### src/rtl/mc_ctrl_if.sv
// Control bundle between the multicycle MIPS controller and its datapath.
// The controller drives the master modport; the datapath uses the slave modport.
//   op, funct, zero  : datapath -> controller (instreg fields, ALU zero flag)
//   pcen .. illegal  : controller -> datapath (enables, mux selects, ALU op)
//   state            : controller -> observer (current FSM state, debug)
interface mc_ctrl_if;
  localparam int unsigned OP_W  = 6;
  localparam int unsigned SEL_W = 2;
  localparam int unsigned ALU_W = 3;
  localparam int unsigned ST_W  = 4;

  logic [OP_W-1:0]  op;
  logic [OP_W-1:0]  funct;
  logic             zero;

  logic             pcen;
  logic             irwrite;
  logic             iord;
  logic             memwrite;
  logic             regwrite;
  logic             regdst;
  logic             memtoreg;
  logic             alusrca;
  logic [SEL_W-1:0] alusrcb;
  logic [SEL_W-1:0] pcsrc;
  logic [ALU_W-1:0] alucontrol;
  logic             illegal;
  logic [ST_W-1:0]  state;

  modport master (
    input  op, funct, zero,
    output pcen, irwrite, iord, memwrite, regwrite, regdst, memtoreg,
           alusrca, alusrcb, pcsrc, alucontrol, illegal, state
  );

  modport slave (
    output op, funct, zero,
    input  pcen, irwrite, iord, memwrite, regwrite, regdst, memtoreg,
           alusrca, alusrcb, pcsrc, alucontrol, illegal, state
  );
endinterface

### src/rtl/mc_controller.sv
// Multicycle MIPS control unit: Moore main-decoder FSM plus a combinational
// ALU decoder. Sequences PC, instruction memory, instreg, register file, ALU
// and data memory, and folds wait states for clocked instruction/data memory.
//
// Parameters
//   IMEM_LAT : extra FETCH cycles before IR/PC update (0..7)
//   DMEM_LAT : extra MEMRD/MEMWR cycles (0..7)
// Optional feature
//   MC_BNE_EN : when defined, op 000101 (bne) is decoded into BNEEX;
//               otherwise bne is an illegal opcode.
// Ports
//   clk   : rising-edge clock
//   reset : synchronous, active-high
//   bus   : mc_ctrl_if.master -- op/funct/zero in; enables, selects,
//           alucontrol, illegal pulse and debug state out.
// All control outputs are Moore decodes of the state register (plus op/funct/
// zero where the datapath needs same-cycle response), so none are X after reset.
module mc_controller #(
  parameter int unsigned IMEM_LAT = 1,
  parameter int unsigned DMEM_LAT = 0
) (
  input  logic       clk,
  input  logic       reset,
  mc_ctrl_if.master  bus
);

  localparam int unsigned CNT_W = 3;
  localparam int unsigned OP_W  = 6;
  localparam int unsigned ALU_W = 3;
  localparam int unsigned SEL_W = 2;

  localparam logic [CNT_W-1:0] IMEM_LAST = CNT_W'(IMEM_LAT);
  localparam logic [CNT_W-1:0] DMEM_LAST = CNT_W'(DMEM_LAT);

  // Opcodes
  localparam logic [OP_W-1:0] OP_RTYPE = 6'b000000;
  localparam logic [OP_W-1:0] OP_LW    = 6'b100011;
  localparam logic [OP_W-1:0] OP_SW    = 6'b101011;
  localparam logic [OP_W-1:0] OP_BEQ   = 6'b000100;
  localparam logic [OP_W-1:0] OP_ADDI  = 6'b001000;
  localparam logic [OP_W-1:0] OP_J     = 6'b000010;
`ifdef MC_BNE_EN
  localparam logic [OP_W-1:0] OP_BNE   = 6'b000101;
`endif

  // R-type function codes
  localparam logic [OP_W-1:0] FN_ADD = 6'b100000;
  localparam logic [OP_W-1:0] FN_SUB = 6'b100010;
  localparam logic [OP_W-1:0] FN_AND = 6'b100100;
  localparam logic [OP_W-1:0] FN_OR  = 6'b100101;
  localparam logic [OP_W-1:0] FN_SLT = 6'b101010;

  // ALU control codes
  localparam logic [ALU_W-1:0] ALU_ADD = 3'b010;
  localparam logic [ALU_W-1:0] ALU_SUB = 3'b110;
  localparam logic [ALU_W-1:0] ALU_AND = 3'b000;
  localparam logic [ALU_W-1:0] ALU_OR  = 3'b001;
  localparam logic [ALU_W-1:0] ALU_SLT = 3'b111;

  // Mux select encodings
  localparam logic [SEL_W-1:0] SRCB_RT    = 2'b00;
  localparam logic [SEL_W-1:0] SRCB_FOUR  = 2'b01;
  localparam logic [SEL_W-1:0] SRCB_IMM   = 2'b10;
  localparam logic [SEL_W-1:0] SRCB_IMMSH = 2'b11;
  localparam logic [SEL_W-1:0] PC_ALU     = 2'b00;
  localparam logic [SEL_W-1:0] PC_ALUOUT  = 2'b01;
  localparam logic [SEL_W-1:0] PC_JUMP    = 2'b10;

  typedef enum logic [3:0] {
    S_FETCH   = 4'd0,
    S_DECODE  = 4'd1,
    S_MEMADR  = 4'd2,
    S_MEMRD   = 4'd3,
    S_MEMWB   = 4'd4,
    S_MEMWR   = 4'd5,
    S_RTYPEEX = 4'd6,
    S_RTYPEWB = 4'd7,
    S_BEQEX   = 4'd8,
    S_ADDIEX  = 4'd9,
    S_ADDIWB  = 4'd10,
    S_JEX     = 4'd11
`ifdef MC_BNE_EN
    , S_BNEEX = 4'd12
`endif
  } state_e;

  state_e            state_q, state_d;
  logic [CNT_W-1:0]  cnt_q, cnt_d;

  logic              pcwrite;
  logic              branch;
  logic              br_on_ne;
  logic              pcen;
  logic              irwrite;
  logic              iord;
  logic              memwrite;
  logic              regwrite;
  logic              regdst;
  logic              memtoreg;
  logic              alusrca;
  logic [SEL_W-1:0]  alusrcb;
  logic [SEL_W-1:0]  pcsrc;
  logic [ALU_W-1:0]  alucontrol;
  logic              illegal;

  // State and wait-counter registers
  always_ff @(posedge clk) begin
    if (reset) begin
      state_q <= S_FETCH;
      cnt_q   <= '0;
    end else begin
      state_q <= state_d;
      cnt_q   <= cnt_d;
    end
  end

  // Next-state and Moore output decode
  always_comb begin
    state_d    = state_q;
    cnt_d      = cnt_q;
    pcwrite    = 1'b0;
    branch     = 1'b0;
    br_on_ne   = 1'b0;
    irwrite    = 1'b0;
    iord       = 1'b0;
    memwrite   = 1'b0;
    regwrite   = 1'b0;
    regdst     = 1'b0;
    memtoreg   = 1'b0;
    alusrca    = 1'b0;
    alusrcb    = SRCB_RT;
    pcsrc      = PC_ALU;
    alucontrol = ALU_AND;
    illegal    = 1'b0;

    unique case (state_q)
      // PC+4 computed every fetch cycle; IR and PC only load on the last one
      S_FETCH: begin
        alusrcb    = SRCB_FOUR;
        alucontrol = ALU_ADD;
        if (cnt_q == IMEM_LAST) begin
          irwrite = 1'b1;
          pcwrite = 1'b1;
          cnt_d   = '0;
          state_d = S_DECODE;
        end else begin
          cnt_d = cnt_q + CNT_W'(1);
        end
      end

      // Branch target precomputed into ALUOut while decoding
      S_DECODE: begin
        alusrcb    = SRCB_IMMSH;
        alucontrol = ALU_ADD;
        case (bus.op)
          OP_LW, OP_SW: state_d = S_MEMADR;
          OP_RTYPE:     state_d = S_RTYPEEX;
          OP_BEQ:       state_d = S_BEQEX;
          OP_ADDI:      state_d = S_ADDIEX;
          OP_J:         state_d = S_JEX;
`ifdef MC_BNE_EN
          OP_BNE:       state_d = S_BNEEX;
`endif
          default: begin
            // Unknown opcode retires as a NOP
            illegal = 1'b1;
            state_d = S_FETCH;
          end
        endcase
      end

      S_MEMADR: begin
        alusrca    = 1'b1;
        alusrcb    = SRCB_IMM;
        alucontrol = ALU_ADD;
        state_d    = (bus.op == OP_SW) ? S_MEMWR : S_MEMRD;
      end

      S_MEMRD: begin
        iord = 1'b1;
        if (cnt_q == DMEM_LAST) begin
          cnt_d   = '0;
          state_d = S_MEMWB;
        end else begin
          cnt_d = cnt_q + CNT_W'(1);
        end
      end

      S_MEMWB: begin
        memtoreg = 1'b1;
        regwrite = 1'b1;
        state_d  = S_FETCH;
      end

      // Address held for the whole access; the strobe only fires once
      S_MEMWR: begin
        iord = 1'b1;
        if (cnt_q == DMEM_LAST) begin
          memwrite = 1'b1;
          cnt_d    = '0;
          state_d  = S_FETCH;
        end else begin
          cnt_d = cnt_q + CNT_W'(1);
        end
      end

      S_RTYPEEX: begin
        alusrca = 1'b1;
        alusrcb = SRCB_RT;
        case (bus.funct)
          FN_ADD:  alucontrol = ALU_ADD;
          FN_SUB:  alucontrol = ALU_SUB;
          FN_AND:  alucontrol = ALU_AND;
          FN_OR:   alucontrol = ALU_OR;
          FN_SLT:  alucontrol = ALU_SLT;
          default: begin
            // Unknown funct still executes as add and writes back
            alucontrol = ALU_ADD;
            illegal    = 1'b1;
          end
        endcase
        state_d = S_RTYPEWB;
      end

      S_RTYPEWB: begin
        regdst   = 1'b1;
        regwrite = 1'b1;
        state_d  = S_FETCH;
      end

      S_BEQEX: begin
        alusrca    = 1'b1;
        alusrcb    = SRCB_RT;
        alucontrol = ALU_SUB;
        pcsrc      = PC_ALUOUT;
        branch     = 1'b1;
        state_d    = S_FETCH;
      end

`ifdef MC_BNE_EN
      S_BNEEX: begin
        alusrca    = 1'b1;
        alusrcb    = SRCB_RT;
        alucontrol = ALU_SUB;
        pcsrc      = PC_ALUOUT;
        branch     = 1'b1;
        br_on_ne   = 1'b1;
        state_d    = S_FETCH;
      end
`endif

      S_ADDIEX: begin
        alusrca    = 1'b1;
        alusrcb    = SRCB_IMM;
        alucontrol = ALU_ADD;
        state_d    = S_ADDIWB;
      end

      S_ADDIWB: begin
        regwrite = 1'b1;
        state_d  = S_FETCH;
      end

      S_JEX: begin
        pcsrc   = PC_JUMP;
        pcwrite = 1'b1;
        state_d = S_FETCH;
      end

      // Unreachable encodings recover to a clean fetch
      default: begin
        cnt_d   = '0;
        state_d = S_FETCH;
      end
    endcase

    // Reset is synchronous, so suppress every write in the cycle it is seen
    if (reset) begin
      pcwrite  = 1'b0;
      branch   = 1'b0;
      irwrite  = 1'b0;
      memwrite = 1'b0;
      regwrite = 1'b0;
      illegal  = 1'b0;
    end

    pcen = pcwrite | (branch & (br_on_ne ? ~bus.zero : bus.zero));
  end

  // Drive the interface
  assign bus.pcen       = pcen;
  assign bus.irwrite    = irwrite;
  assign bus.iord       = iord;
  assign bus.memwrite   = memwrite;
  assign bus.regwrite   = regwrite;
  assign bus.regdst     = regdst;
  assign bus.memtoreg   = memtoreg;
  assign bus.alusrca    = alusrca;
  assign bus.alusrcb    = alusrcb;
  assign bus.pcsrc      = pcsrc;
  assign bus.alucontrol = alucontrol;
  assign bus.illegal    = illegal;
  assign bus.state      = state_q;

endmodule

### src/flat_wrapper.sv
// flat-port wrapper written by rule: the top's interface ports become plain ports
module mc_controller_flat 
#(
  parameter int unsigned IMEM_LAT = 1,
  parameter int unsigned DMEM_LAT = 0
)
  (clk, reset, bus_op, bus_funct, bus_zero, bus_pcen, bus_irwrite, bus_iord, bus_memwrite, bus_regwrite, bus_regdst, bus_memtoreg, bus_alusrca, bus_alusrcb, bus_pcsrc, bus_alucontrol, bus_illegal, bus_state);
  mc_ctrl_if bus_i ();
  input  logic clk;
  input  logic reset;
  input wire logic [$bits(bus_i.op)-1:0] bus_op;
  input wire logic [$bits(bus_i.funct)-1:0] bus_funct;
  input wire logic [$bits(bus_i.zero)-1:0] bus_zero;
  output wire logic [$bits(bus_i.pcen)-1:0] bus_pcen;
  output wire logic [$bits(bus_i.irwrite)-1:0] bus_irwrite;
  output wire logic [$bits(bus_i.iord)-1:0] bus_iord;
  output wire logic [$bits(bus_i.memwrite)-1:0] bus_memwrite;
  output wire logic [$bits(bus_i.regwrite)-1:0] bus_regwrite;
  output wire logic [$bits(bus_i.regdst)-1:0] bus_regdst;
  output wire logic [$bits(bus_i.memtoreg)-1:0] bus_memtoreg;
  output wire logic [$bits(bus_i.alusrca)-1:0] bus_alusrca;
  output wire logic [$bits(bus_i.alusrcb)-1:0] bus_alusrcb;
  output wire logic [$bits(bus_i.pcsrc)-1:0] bus_pcsrc;
  output wire logic [$bits(bus_i.alucontrol)-1:0] bus_alucontrol;
  output wire logic [$bits(bus_i.illegal)-1:0] bus_illegal;
  output wire logic [$bits(bus_i.state)-1:0] bus_state;
  assign bus_i.op = bus_op;
  assign bus_i.funct = bus_funct;
  assign bus_i.zero = bus_zero;
  assign bus_pcen = bus_i.pcen;
  assign bus_irwrite = bus_i.irwrite;
  assign bus_iord = bus_i.iord;
  assign bus_memwrite = bus_i.memwrite;
  assign bus_regwrite = bus_i.regwrite;
  assign bus_regdst = bus_i.regdst;
  assign bus_memtoreg = bus_i.memtoreg;
  assign bus_alusrca = bus_i.alusrca;
  assign bus_alusrcb = bus_i.alusrcb;
  assign bus_pcsrc = bus_i.pcsrc;
  assign bus_alucontrol = bus_i.alucontrol;
  assign bus_illegal = bus_i.illegal;
  assign bus_state = bus_i.state;
  mc_controller #(.IMEM_LAT(IMEM_LAT), .DMEM_LAT(DMEM_LAT)) u_core (.clk(clk), .reset(reset), .bus(bus_i));
endmodule
### config.mk
export PLATFORM = ihp-sg13g2
export DESIGN_NAME = mc_controller_flat
export DESIGN_NICKNAME = d
export VERILOG_FILES = /design/src/rtl/mc_ctrl_if.sv /design/src/rtl/mc_controller.sv /design/src/flat_wrapper.sv
export SDC_FILE = /design/constraint.sdc
export NUM_CORES = 1
export LEC_CHECK = 0
export ABC_AREA = 1
export BUFFER_PORTS_ARGS = -buffer_cell sg13g2_buf_2
export CELL_PAD_IN_SITES_DETAIL_PLACEMENT = 0
export CELL_PAD_IN_SITES_GLOBAL_PLACEMENT = 1
export CORE_MARGIN = 18
export CORE_UTILIZATION = 35
export CTS_BUF_LIST = sg13g2_buf_8 sg13g2_buf_16
export CTS_CLUSTER_DIAMETER = 30
export CTS_CLUSTER_SIZE = 5
export DETAILED_ROUTE_END_ITERATION = 6
export GPL_TIMING_DRIVEN = 0
export MAX_ROUTING_LAYER = Metal4
export PLACE_DENSITY = 0.84
export SLEW_MARGIN = 20
export SYNTH_ARGS = -nofsm -noshare
export SYNTH_HDL_FRONTEND = slang
export SYNTH_SLANG_ARGS = --single-unit
### constraint.sdc
create_clock -name clk -period 0.9 [get_ports clk]
set_input_delay 0.135 -clock clk [delete_from_list [all_inputs] [get_ports clk]]
set_output_delay 0.135 -clock clk [all_outputs]
set_load 0.02 [all_outputs]
==> impl_results.md, run 1 <==
- Req. time, crit path: 0.91 ns
- GPL Wtd Cong: 0.618
- Final #Nets: 258
- Vias: between 1000 and 1500
- Fraction of layout cells with a size suffix above 1: 0.483
- Hold Path Class: in -> reg
- Hold EP: u_core.cnt_q[0]
- Tcrit/Tclk final: 1.22
- Slew margin rel.: 0.909
- Finished Cell Area: 2620 sq um
- CP endpoint kind: flip-flop
- Max IR drop VDD: ~8.3 mV
- Max-slew violation count: 0
- Fmax: 908 MHz
- Commonest non-fill, non-tap cells in the layout: buf_1 (37), buf_2 (34), nor2_2 (21)
- Num CTS Buffers: 3
- Die width: 101 microns
- Pwr dens: roughly 970 nW/um^2
- Hold Crit Start: reset
- CTS tree: built
- Num ports: 35
- Hold Path Depth: 2
- Hold Vio Cnt, Final: 0
- WHS: ~0.17 ns
- P_leak: 0.102 uW
- Cts hold-fix bufs: 0
- Post-DP HPWL: roughly 3.2 mm
- R2r setup slk: -0.20 ns
- First-pass GRT wire length: 6.67 mm
- # diodes: 0
- Number of I/O port buffers: 33
- Max_cap viols: 0
- Std-Cell Rows: 16
- Crit Path Max Fanout: 4
- Layout Utilization: 0.669
- Clk_skew: between 0.0002 and 0.00025 ns
- Worst-Skew Late Latency: 0.12 ns
- Gr ovfl total: 0
- Type of origin of the critical path: flip-flop
- Gr usage total: 0.0793
- CTS sink cnt: 7
- Synthesized flop and latch total: 7
- Placement Cell Area: 1860 sq um
- Status: complete, but fails checks
- Die Footprint: 10200 sq um
- Largest cells by area after synthesis: dfrbpq_1 (23%), nand2_1 (16%), nor2_1 (15%)
- Area delta synth->final: 76.9%
- Pwr Total: approximately 2600 uW
- Pins over their fanout limit: 0
- Synth Instances: 152
- Yosys top cell area share: 0.231
- Drt first pass iters: 4
- Sequential area share after synthesis: 0.231
- Post-route setup slack: -0.201 ns
- Setup violations, final: 22
- Tmin final: 1.10 ns
- Buffer type at the clock tree root: buf_8
- Post-Syn Area per Cell: 9.75 sq um
- Worst Path Arrival: 1.11 ns
- Commonest non-fill, non-tap cell in the layout: buf_1
- DR vias/cell: 5.21
- Leading area contributor after synthesis: dfrbpq_1
- Vias in the first global route: 1136
- # Taps: 0
- Routed Antenna Nets: 0
- RSZ-0062 raised after global routing: yes
- Die Span Y: 101 microns
- Total Wirelength: 4.60 mm
- R2R Path End: u_core.bus.state[2]
- Yosys cell types: 18
- Worst setup path category: reg -> reg
- Detailed Route Iter0 Violations: 106
- RR Startpoint: u_core.bus.state[2]
- Largest net degree at the start of global routing: 9
- Failing checks: setup timing
- Worst Setup SP: u_core.bus.state[2]
- Cell area after synthesis: between 1000 and 1500 sq um
- Yosys warning total: 1
- Remaining DRCs: 0
- Starting Density: 0.378
- CTS H-tree lvls: 1
- Worst-case clock buffer depth: 2
- Slew @ Worst Pin: 0.229 ns
- Worst-case reg-to-reg path depth: 11
- Initial antenna violation count: 0
- Wire per inst: 19.0 microns
- Worst-path clk slew: 0.02 ns
- Core area: 3920 sq um
- # fillers: 209
[sequential cells by signal, indices dropped and copies added, names as in the netlist]
name / count
u_core.bus.state: 4
u_core.cnt_q: 3
[critical path: stages (launching register included)]
cell      delay (ns)
dfrbpq_2        0.21
nor2_2          0.10
buf_2           0.11
buf_2           0.08
nand2_2         0.05
buf_2           0.09
nor2_2          0.10
inv_2           0.06
nand2_2         0.06
nand2_2         0.05
nand2_2         0.04
nor2_2          0.04
[metrics by stage]
stage / std cells / worst slack (ns) / TNS [ns]
global placement: 191 / -0.153 / -0.577
finish: 242 / -0.201 / -2.52
floorplan: 158 / -0.0615 / -0.113
CTS: 228 / -0.138 / -1.60
detailed placement: 192 / -0.152 / -0.564
global route: 242 / -0.287 / -3.92
[final cells by class]
class	instances	area [sq um]	share of cell area
repair buffers	80	806	0.307
flip-flops and latches	7	350	0.134
clock buffers	3	70.8	0.0270
clock inverters	1	5.44	0.00208
multi-input cells	115	1130	0.432
inverters	28	200	0.0761
plain buffers	1	7.26	0.00277
tie cells	7	50.8	0.0194
[Yosys cell counts, drive strengths merged]
cell / number
dfrbpq: 7
nor2b: 4
a21oi: 10
nor4: 1
nand4: 3
o21ai: 8
buf: 1
inv: 28
nand3: 9
tiehi: 1
nor3: 6
nand2: 36
nand2b: 2
nor2: 36
[kinds of logic after synthesis]
| logic type | after synthesis | synth area share |
|---|---|---|
| AND/OR/NAND/NOR | 97 | 0.535 |
| buffers and inverters | 29 | 0.119 |
| AO/OA/AOI/OAI | 18 | 0.110 |
| flip-flops | 7 | 0.231 |
| other | 1 | 0.00490 |
[how the worst max path moves through the flow]
stage,endpoint,cells past startpoint
3_3_place_gp,bus_illegal,7
4_1_cts,bus_alucontrol[0],7
3_5_place_dp,bus_illegal,7
5_1_grt,u_core.bus.state[2],11
2_1_floorplan,bus_alucontrol[0],6
6_report,u_core.bus.state[2],11
[what timing repair did]
action / in CTS / in global routing
setup endpoints to repair: 18 / 21
pin swaps: 24 / 18
hold endpoints to repair: 0 / 0
resized for setup: 45 / 24
setup buffers: 32 / 15
[routing by layer]
metal | up-vias | share of wire | GRT usage | wire length [microns]
Metal5 | - | 0 | - | 0
Metal2 | 565 | 0.59 | 0.165 | 2730
Metal3 | 43 | 0.36 | 0.0743 | 1650
Metal4 | 0 | 0.047 | 0 | 216
Metal1 | 652 | - | - | -
[report_power, final]
part | switching, uW | internal (uW)
registers | 72.3 | 555
clock network | 82.1 | 248
logic | 901 | 697
total | 1060 | 1500
No activity file was read; power rests on OpenSTA's default activity.
==> inputs of run 2 (changes only) <==
--- a/config.mk
+++ b/config.mk
@@ -10,14 +10,14 @@
 export CELL_PAD_IN_SITES_DETAIL_PLACEMENT = 0
 export CELL_PAD_IN_SITES_GLOBAL_PLACEMENT = 1
 export CORE_MARGIN = 18
-export CORE_UTILIZATION = 35
-export CTS_BUF_LIST = sg13g2_buf_8 sg13g2_buf_16
+export CORE_UTILIZATION = 36
+export CTS_BUF_LIST = sg13g2_buf_2 sg13g2_buf_4 sg13g2_buf_8
 export CTS_CLUSTER_DIAMETER = 30
 export CTS_CLUSTER_SIZE = 5
 export DETAILED_ROUTE_END_ITERATION = 6
 export GPL_TIMING_DRIVEN = 0
 export MAX_ROUTING_LAYER = Metal4
-export PLACE_DENSITY = 0.84
+export PLACE_DENSITY = 0.86
 export SLEW_MARGIN = 20
 export SYNTH_ARGS = -nofsm -noshare
 export SYNTH_HDL_FRONTEND = slang
==> run 2 against run 1 <==
  * The flow still finishes with violations (setup timing)
  * Flip-flop and latch count unchanged
  * Hold slack worse by 0.069 ns
  * Clock-buffer cell count unchanged
  * Critical endpoint is now bus_pcen
  * Largest cell class unchanged
  * Largest power group unchanged
==> impl_results.md, run 2 (synthesis results as in run 1) <==
- Status: complete, but fails checks
- Failing checks: setup timing
- GR peak layer: Metal2
- P_leak: 0.106 uW (+3.7%)
- CP bufs+invs: 2 (-2)
- Setup tns final: -3.11 ns (-0.589 ns)
- Worst path max stage delay: 0.23 ns (+0.02 ns)
- GPL Wtd Cong: 0.599 (-3.1%)
- Buffer type at the clock tree root: buf_2
- Worst-Skew Late Latency: 0.16 ns (+0.04 ns)
- Slew margin rel.: 0.910 (+0.000940)
- Slew @ Worst Pin: 0.226 ns (-0.00236 ns)
- Routed Antenna Nets: 0 (unchanged)
- Num ports: 35 (unchanged)
- Drt first pass iters: 4 (unchanged)
- Max IR drop VDD: 10.5 mV (+27%)
- Num CTS Buffers: 3 (unchanged)
- Clk_skew: 0.00193 ns (+0.00170 ns)
- Wire per inst: 19.7 microns (+3.7%)
- Tcrit/Tclk final: 1.24 (+0.0118)
- # Taps: 0 (unchanged)
- Reg power frac: 0.279 (+0.033)
- Post-Layout Cell Count: 231 (-4.5%)
- Fmax: 900 MHz (-0.96%)
- Hold EP: u_core.cnt_q[0]
- Die Footprint: 10000 sq um (-1.8%)
- Hold Crit Start: reset
- Die width: 100 microns (-0.90%)
- First-pass GRT wire length: 7.00 mm (+5.0%)
- R2r setup slk: -0.17 ns (+0.03 ns)
- # diodes: 0 (unchanged)
- CTS tree: built
- CP endpoint kind: primary output
- Metal2 WL: 2.82 mm (+3.4%)
- # fillers: 227 (+8.6%)
- Metal4 Track Usage GR: 0.00199 (+0.00199)
- Hold Path Depth: 2 (unchanged)
- CTS sink cnt: 7 (unchanged)
- Total Wirelength: 4.55 mm (-1.0%)
- Pwr dens: 923 nW/um^2 (-5.3%)
- Critical Path Slowest Stage Cell: dfrbpq_2
- Commonest non-fill, non-tap cell in the layout: buf_2
- Number of I/O port buffers: 33 (unchanged)
- Switch share: 0.453 (+0.0404)
- Post-route setup slack: -0.212 ns (-0.0106 ns)
- Max_cap viols: 0 (unchanged)
- Detailed Route Iter0 Violations: 74 (-30%)
- Clk pwr share: 0.069 (-0.060)
- Commonest non-fill, non-tap cells in the layout: buf_2 (36), buf_1 (30), nor2_2 (19), inv_1 (19), nand2_1 (19)
- Metal2 usage: 0.189 (+0.0237)
- Logic pwr share: 0.652 (+0.027)
- Fraction of layout cells with a size suffix above 1: 0.442 (-0.0419)
- Area delta synth->final: 61.9%
- Psw: 1000 uW (-4.8%)
- DR vias/cell: 5.32 (+2.2%)
- Type of origin of the critical path: flip-flop
- Hold Vio Cnt, Final: 0 (unchanged)
- Post-DP HPWL: 3.17 mm (about the same)
- RSZ-0062 raised after global routing: yes
- Metal3 Usage GRT: 0.0757 (+0.00147)
- Die Span Y: 100 microns (-0.90%)
- Setup violations, final: 21 (-4.5%)
- Internal: 1210 uW (-19%)
- Worst-case reg-to-reg path depth: 11 (unchanged)
- Vias in the first global route: 1141 (+0.44%)
- Remaining DRCs: 0 (unchanged)
- RR Startpoint: u_core.bus.state[2]
- Std-Cell Rows: 16 (unchanged)
- Gr ovfl total: 0 (unchanged)
- Starting Density: 0.384 (+0.00569)
- Req. time, crit path: 0.76 ns (-0.15 ns)
- Pins over their fanout limit: 0 (unchanged)
- Final #Nets: 247 (-4.3%)
- Crit path max-delay family: flip-flops
- Crit Path Max Fanout: 6 (+2)
- Max-slew violation count: 0 (unchanged)
- R2R Path End: u_core.bus.state[2]
- Initial antenna violation count: 0 (unchanged)
- Worst Path Arrival: 0.98 ns (-0.13 ns)
- Worst-path clk slew: 0.05 ns (+0.03 ns)
- DR WL Metal3: 1.53 mm (-6.9%)
- CTS H-tree lvls: 1 (unchanged)
- Number of flip-flops in the largest register: 4 (unchanged)
- Worst setup path category: reg -> out
- Inst Count DP: 192 (unchanged)
- Vias: 1229 (-2.5%)
- Pwr Total: 2220 uW (-13%)
- Core area: 3860 sq um (-1.5%)
- Tmin final: 1.11 ns (+0.0106 ns)
- Routed wire length on Metal4: 190 microns (-12%)
- Critical path, cell by cell: nor2_1, inv_1, nor2_2, a21oi_1, a21oi_2, buf_8
- Hold Path Class: in -> reg
- Gr usage total: 0.0877 (+0.00838)
- Worst-case clock buffer depth: 2 (unchanged)
- Largest net degree at the start of global routing: 9 (unchanged)
- Worst Setup SP: u_core.bus.state[0]
==> run 2: cell count changes in the layout (fill, tap and decap cells not counted), sizes merged <==
| cell | previous run | this run |
|---|---|---|
| buf | 84 | 73 |
==> run 2: area by class of cell <==
class                      instances  area, sq um  area share
inverter                          28          178      0.0741
timing repair buffer              69          675       0.281
sequential                         7          350       0.146
tie                                7         50.8      0.0212
clock inverter                     1         5.44     0.00227
clock buffer                       3         27.2      0.0113
buffer                             1         7.26     0.00302
multi-input combinational        115         1110       0.461
==> run 2: stage by stage <==
step	hold slack (ns)	instance area, sq um	worst slack (ns)	utilization
finish	0.104	2400	-0.212	0.622
global route	0.0910	2400	-0.296	0.622
CTS	0.0985	2240	-0.195	0.579
detailed placement	0.279	1860	-0.164	0.482
global placement	0.321	1850	-0.161	0.480
floorplan	0.295	1550	-0.0615	-
==> run 2: power groups by stage <==
stage          clock [uW]  sequential, uW  combinational [uW]
3_5_place_dp            0             626                 970
3_3_place_gp            0             626                 956
4_1_cts               155             619                1270
6_report              153             619                1440
5_1_grt               172             626                1580
2_1_floorplan           0             636                 655
==> run 2: worst max-delay path by stage <==
stage | slack [ns] | cells after the start | endpoint
after CTS | -0.20 | 6 | bus_pcen
after floorplan | -0.06 | 6 | bus_alucontrol[0]
after global routing | -0.30 | 6 | bus_pcen
final | -0.21 | 6 | bus_pcen
after detailed placement | -0.16 | 7 | bus_illegal
after global placement | -0.16 | 7 | bus_illegal
==> run 2: repair_timing <==
| action | 4_1_cts | 5_1_grt |
|---|---|---|
| pin swaps | 18 | 10 |
| gates resized for setup | 26 | 20 |
| setup buffers | 31 | 8 |
| hold buffers | 0 | 0 |
| hold endpoints to repair | 0 | 0 |
| gates cloned | 0 | 0 |
| endpoints found under the setup margin | 21 | 22 |
==> run 2: per-layer routing <==
| metal | vias up | share of wire |
|---|---|---|
| Metal4 | 0 | 0.042 |
| Metal3 | 31 | 0.34 |
| Metal1 | 634 | - |
| Metal5 | - | 0 |
| Metal2 | 564 | 0.62 |
==> run 2: worst register-to-register path, stage delays in order, from the launching register on <==
cell      delay (ns)
dfrbpq_2        0.22
nor2_2          0.05
buf_2           0.10
buf_8           0.08
buf_1           0.07
nand2_2         0.04
nand2_2         0.10
nand2_2         0.06
nand2_2         0.09
nand2_2         0.05
nand2_1         0.05
nor2_1          0.06
==> inputs of run 3 (changes only) <==
==> constraint.sdc (replaced) <==
create_clock -name clk -period 0.9 [get_ports clk]
set_input_delay 0.225 -clock clk [delete_from_list [all_inputs] [get_ports clk]]
set_output_delay 0.225 -clock clk [all_outputs]
set_load 0.02 [all_outputs]
==> run 3 against run 2 <==
  * The flow still finishes with violations (setup timing)
  * Core utilization grew 3.0 points
  * Combinational power grew 9.7%
  * Total power grew 5.3%
  * Cell area grew 4.8%
  * Global-route usage grew 0.79 points
  * First-iteration DRC count grew 95%
  * Worst setup slack lost 0.11 ns
  * Cell count grew 3.0%
  * Sequential share of layout area shrank 0.66 points
  * Register-to-register slack lost 0.13 ns
  * Die area is the same
==> impl_results.md, run 3 (synthesis results as in run 1) <==
- Clk pwr share: 0.059 (-0.010)
- GPL Wtd Cong: 0.611 (+2.0%)
- CTS sink cnt: 7 (unchanged)
- Max IR drop VDD: 9.16 mV (-13%)
- Num CTS Buffers: 3 (unchanged)
- Worst-path clk slew: 0.04 ns (about the same)
- CTS H-tree lvls: 1 (unchanged)
- Max-slew violation count: 0 (unchanged)
- Core area: 3860 sq um (unchanged)
- Starting Density: 0.384 (unchanged)
- Routed Antenna Nets: 0 (unchanged)
- Largest net degree at the start of global routing: 9 (unchanged)
- CTS tree: built
- Internal: 1310 uW (+7.9%)
- Pwr Total: 2330 uW (+5.3%)
- Clk_skew: 0.00188 ns (-0.0000481 ns)
- Vias: 1243 (+1.1%)
- Switch share: 0.440 (-0.0139)
- RSZ-0062 raised after global routing: yes
- Gr ovfl total: 0 (unchanged)
- Placement Cell Area: 1870 sq um (+0.19%)
- Crit path max-delay family: buffers and inverters
- Worst Setup SP: u_core.bus.state[1]
- Post-Layout Cell Count: 238 (+3.0%)
- # fillers: 210 (-7.5%)
- Pwr dens: 928 nW/um^2 (+0.48%)
- Req. time, crit path: 0.67 ns (-0.09 ns)
- Die Footprint: 10000 sq um (unchanged)
- Failing checks: setup timing
- Remaining DRCs: 0 (unchanged)
- Commonest non-fill, non-tap cell in the layout: buf_2
- Number of flip-flops in the largest register: 4 (unchanged)
- Critical Path Stages: 9 (+3)
- Worst-case clock buffer depth: 2 (unchanged)
- Commonest non-fill, non-tap cells in the layout: buf_2 (36), buf_1 (34), nor2_2 (23)
- Inst Count DP: 192 (unchanged)
- Die width: 100 microns (unchanged)
- Area delta synth->final: 69.6%
- Final #Nets: 254 (+2.8%)
- Worst-Skew Late Latency: 0.15 ns (about the same)
- Slew @ Worst Pin: 0.228 ns (+0.00124 ns)
- Finished Cell Area: 2510 sq um (+4.8%)
- WHS: 0.215 ns (+0.112 ns)
- Worst path max stage delay: 0.21 ns (-0.02 ns)
- R2r setup slk: -0.30 ns (-0.13 ns)
- First-pass GRT wire length: 7.51 mm (+7.3%)
- Critical path, cell by cell: buf_1, buf_8, buf_8, nand2_2, buf_1, inv_2, nand2_2, nand2_2, buf_8
- R2R Path End: u_core.bus.state[1]
- Logic pwr share: 0.679 (+0.027)
- Std-Cell Rows: 16 (unchanged)
- CP endpoint kind: primary output
- Post-route setup slack: -0.324 ns (-0.112 ns)
- DR WL Metal3: 1.70 mm (+10%)
- Metal2 WL: 2.81 mm (-0.57%)
- Post-DP HPWL: 3.11 mm (-2.0%)
- Num ports: 35 (unchanged)
- Reg power frac: 0.262 (-0.017)
- P_leak: 0.103 uW (-2.5%)
- Total Wirelength: 4.80 mm (+5.5%)
- Detailed Route Iter0 Violations: 144 (+95%)
- Worst setup path category: reg -> out
- Slew margin rel.: 0.909 (about the same)
- Drt first pass iters: 4 (unchanged)
- # diodes: 0 (unchanged)
- Initial antenna violation count: 0 (unchanged)
- Type of origin of the critical path: flip-flop
- Tmin final: 1.22 ns (+0.112 ns)
- Worst Path Arrival: 1.00 ns (+0.02 ns)
- Fraction of layout cells with a size suffix above 1: 0.462 (+0.0206)
- Tcrit/Tclk final: 1.36 (+0.124)
- Max_cap viols: 0 (unchanged)
- Routed wire length on Metal4: 296 microns (+56%)
- # Taps: 0 (unchanged)
- CP bufs+invs: 6 (+4)
- Gr usage total: 0.0956 (+0.00794)
- Critical Path Slowest Stage Cell: dfrbpq_2
- Status: complete, but fails checks
- Buffer type at the clock tree root: buf_2
- Fmax: 817 MHz (-9.1%)
- Crit Path Max Fanout: 4 (-2)
- Setup tns final: -5.29 ns (-2.18 ns)
- Vias in the first global route: 1221 (+7.0%)
- Wire per inst: 20.2 microns (+2.4%)
- Pins over their fanout limit: 0 (unchanged)
- Hold Vio Cnt, Final: 0 (unchanged)
- Worst Setup EP: bus_iord
- Hold Path Class: in -> reg
- DR vias/cell: 5.22 (-1.8%)
- Setup violations, final: 22 (+4.8%)
- Psw: 1030 uW (+2.0%)
- Die Span Y: 100 microns (unchanged)
- Number of I/O port buffers: 33 (unchanged)
- Worst-case reg-to-reg path depth: 13 (+2)
- RR Startpoint: u_core.bus.state[1]
==> run 3: worst min-delay path by stage <==
| stage | startpoint | to | depth (start not counted) |
|---|---|---|---|
| final | reset | u_core.cnt_q[0] | 2 |
| after global routing | reset | u_core.cnt_q[0] | 2 |
| after CTS | reset | u_core.cnt_q[0] | 2 |
| after detailed placement | u_core.cnt_q[2] | u_core.cnt_q[2] | 2 |
| after global placement | u_core.cnt_q[2] | u_core.cnt_q[2] | 2 |
| after floorplan | u_core.cnt_q[2] | u_core.cnt_q[2] | 2 |
==> run 3: power groups by stage <==
stage / Clock [uW] / Combinational, uW / Sequential (uW)
6_report: 138 / 1580 / 611
4_1_cts: 142 / 1370 / 620
2_1_floorplan: 0 / 658 / 636
5_1_grt: 155 / 1730 / 618
3_5_place_dp: 0 / 969 / 626
3_3_place_gp: 0 / 960 / 627
==> run 3: area by class of cell <==
class / count / area [sq um] / share of cell area
buffer: 1 / 7.26 / 0.00289
clock buffer: 3 / 27.2 / 0.0108
clock inverter: 1 / 5.44 / 0.00216
inverter: 28 / 189 / 0.0750
multi-input combinational: 115 / 1110 / 0.442
sequential: 7 / 350 / 0.139
tie: 7 / 50.8 / 0.0202
timing repair buffer: 76 / 775 / 0.308
==> run 3: timing repair <==
| action | in CTS | in global routing |
|---|---|---|
| resized for setup | 40 | 18 |
| endpoints found under the setup margin | 21 | 24 |
| setup buffers | 46 | 12 |
| hold endpoints to repair | 0 | 0 |
| hold buffers | 0 | 0 |
| pin swaps | 17 | 16 |
==> run 3: layer usage <==
| layer | global-route usage | vias up | share of wire |
|---|---|---|---|
| Metal1 | - | 643 | - |
| Metal5 | - | - | 0 |
| Metal3 | 0.0859 | 49 | 0.35 |
| Metal4 | 0.00448 | 0 | 0.062 |
| Metal2 | 0.200 | 551 | 0.58 |
==> run 3: through the flow <==
stage	setup WS (ns)	utilization
5_1_grt	-0.389	0.651
3_3_place_gp	-0.260	0.481
3_5_place_dp	-0.291	0.483
2_1_floorplan	-0.151	-
6_report	-0.324	0.651
4_1_cts	-0.272	0.619
==> run 3: worst reg2reg max path: stages (launching register included) <==
cell and delay [ns]:
dfrbpq_2 0.20, buf_1 0.09, buf_8 0.08, buf_8 0.08, nand2_2 0.05, buf_1 0.08, inv_2 0.03, nand2_2 0.04
nand2_2 0.10, buf_1 0.10, a21oi_2 0.08, nand2_1 0.07, nor2_2 0.07, nor2_2 0.03
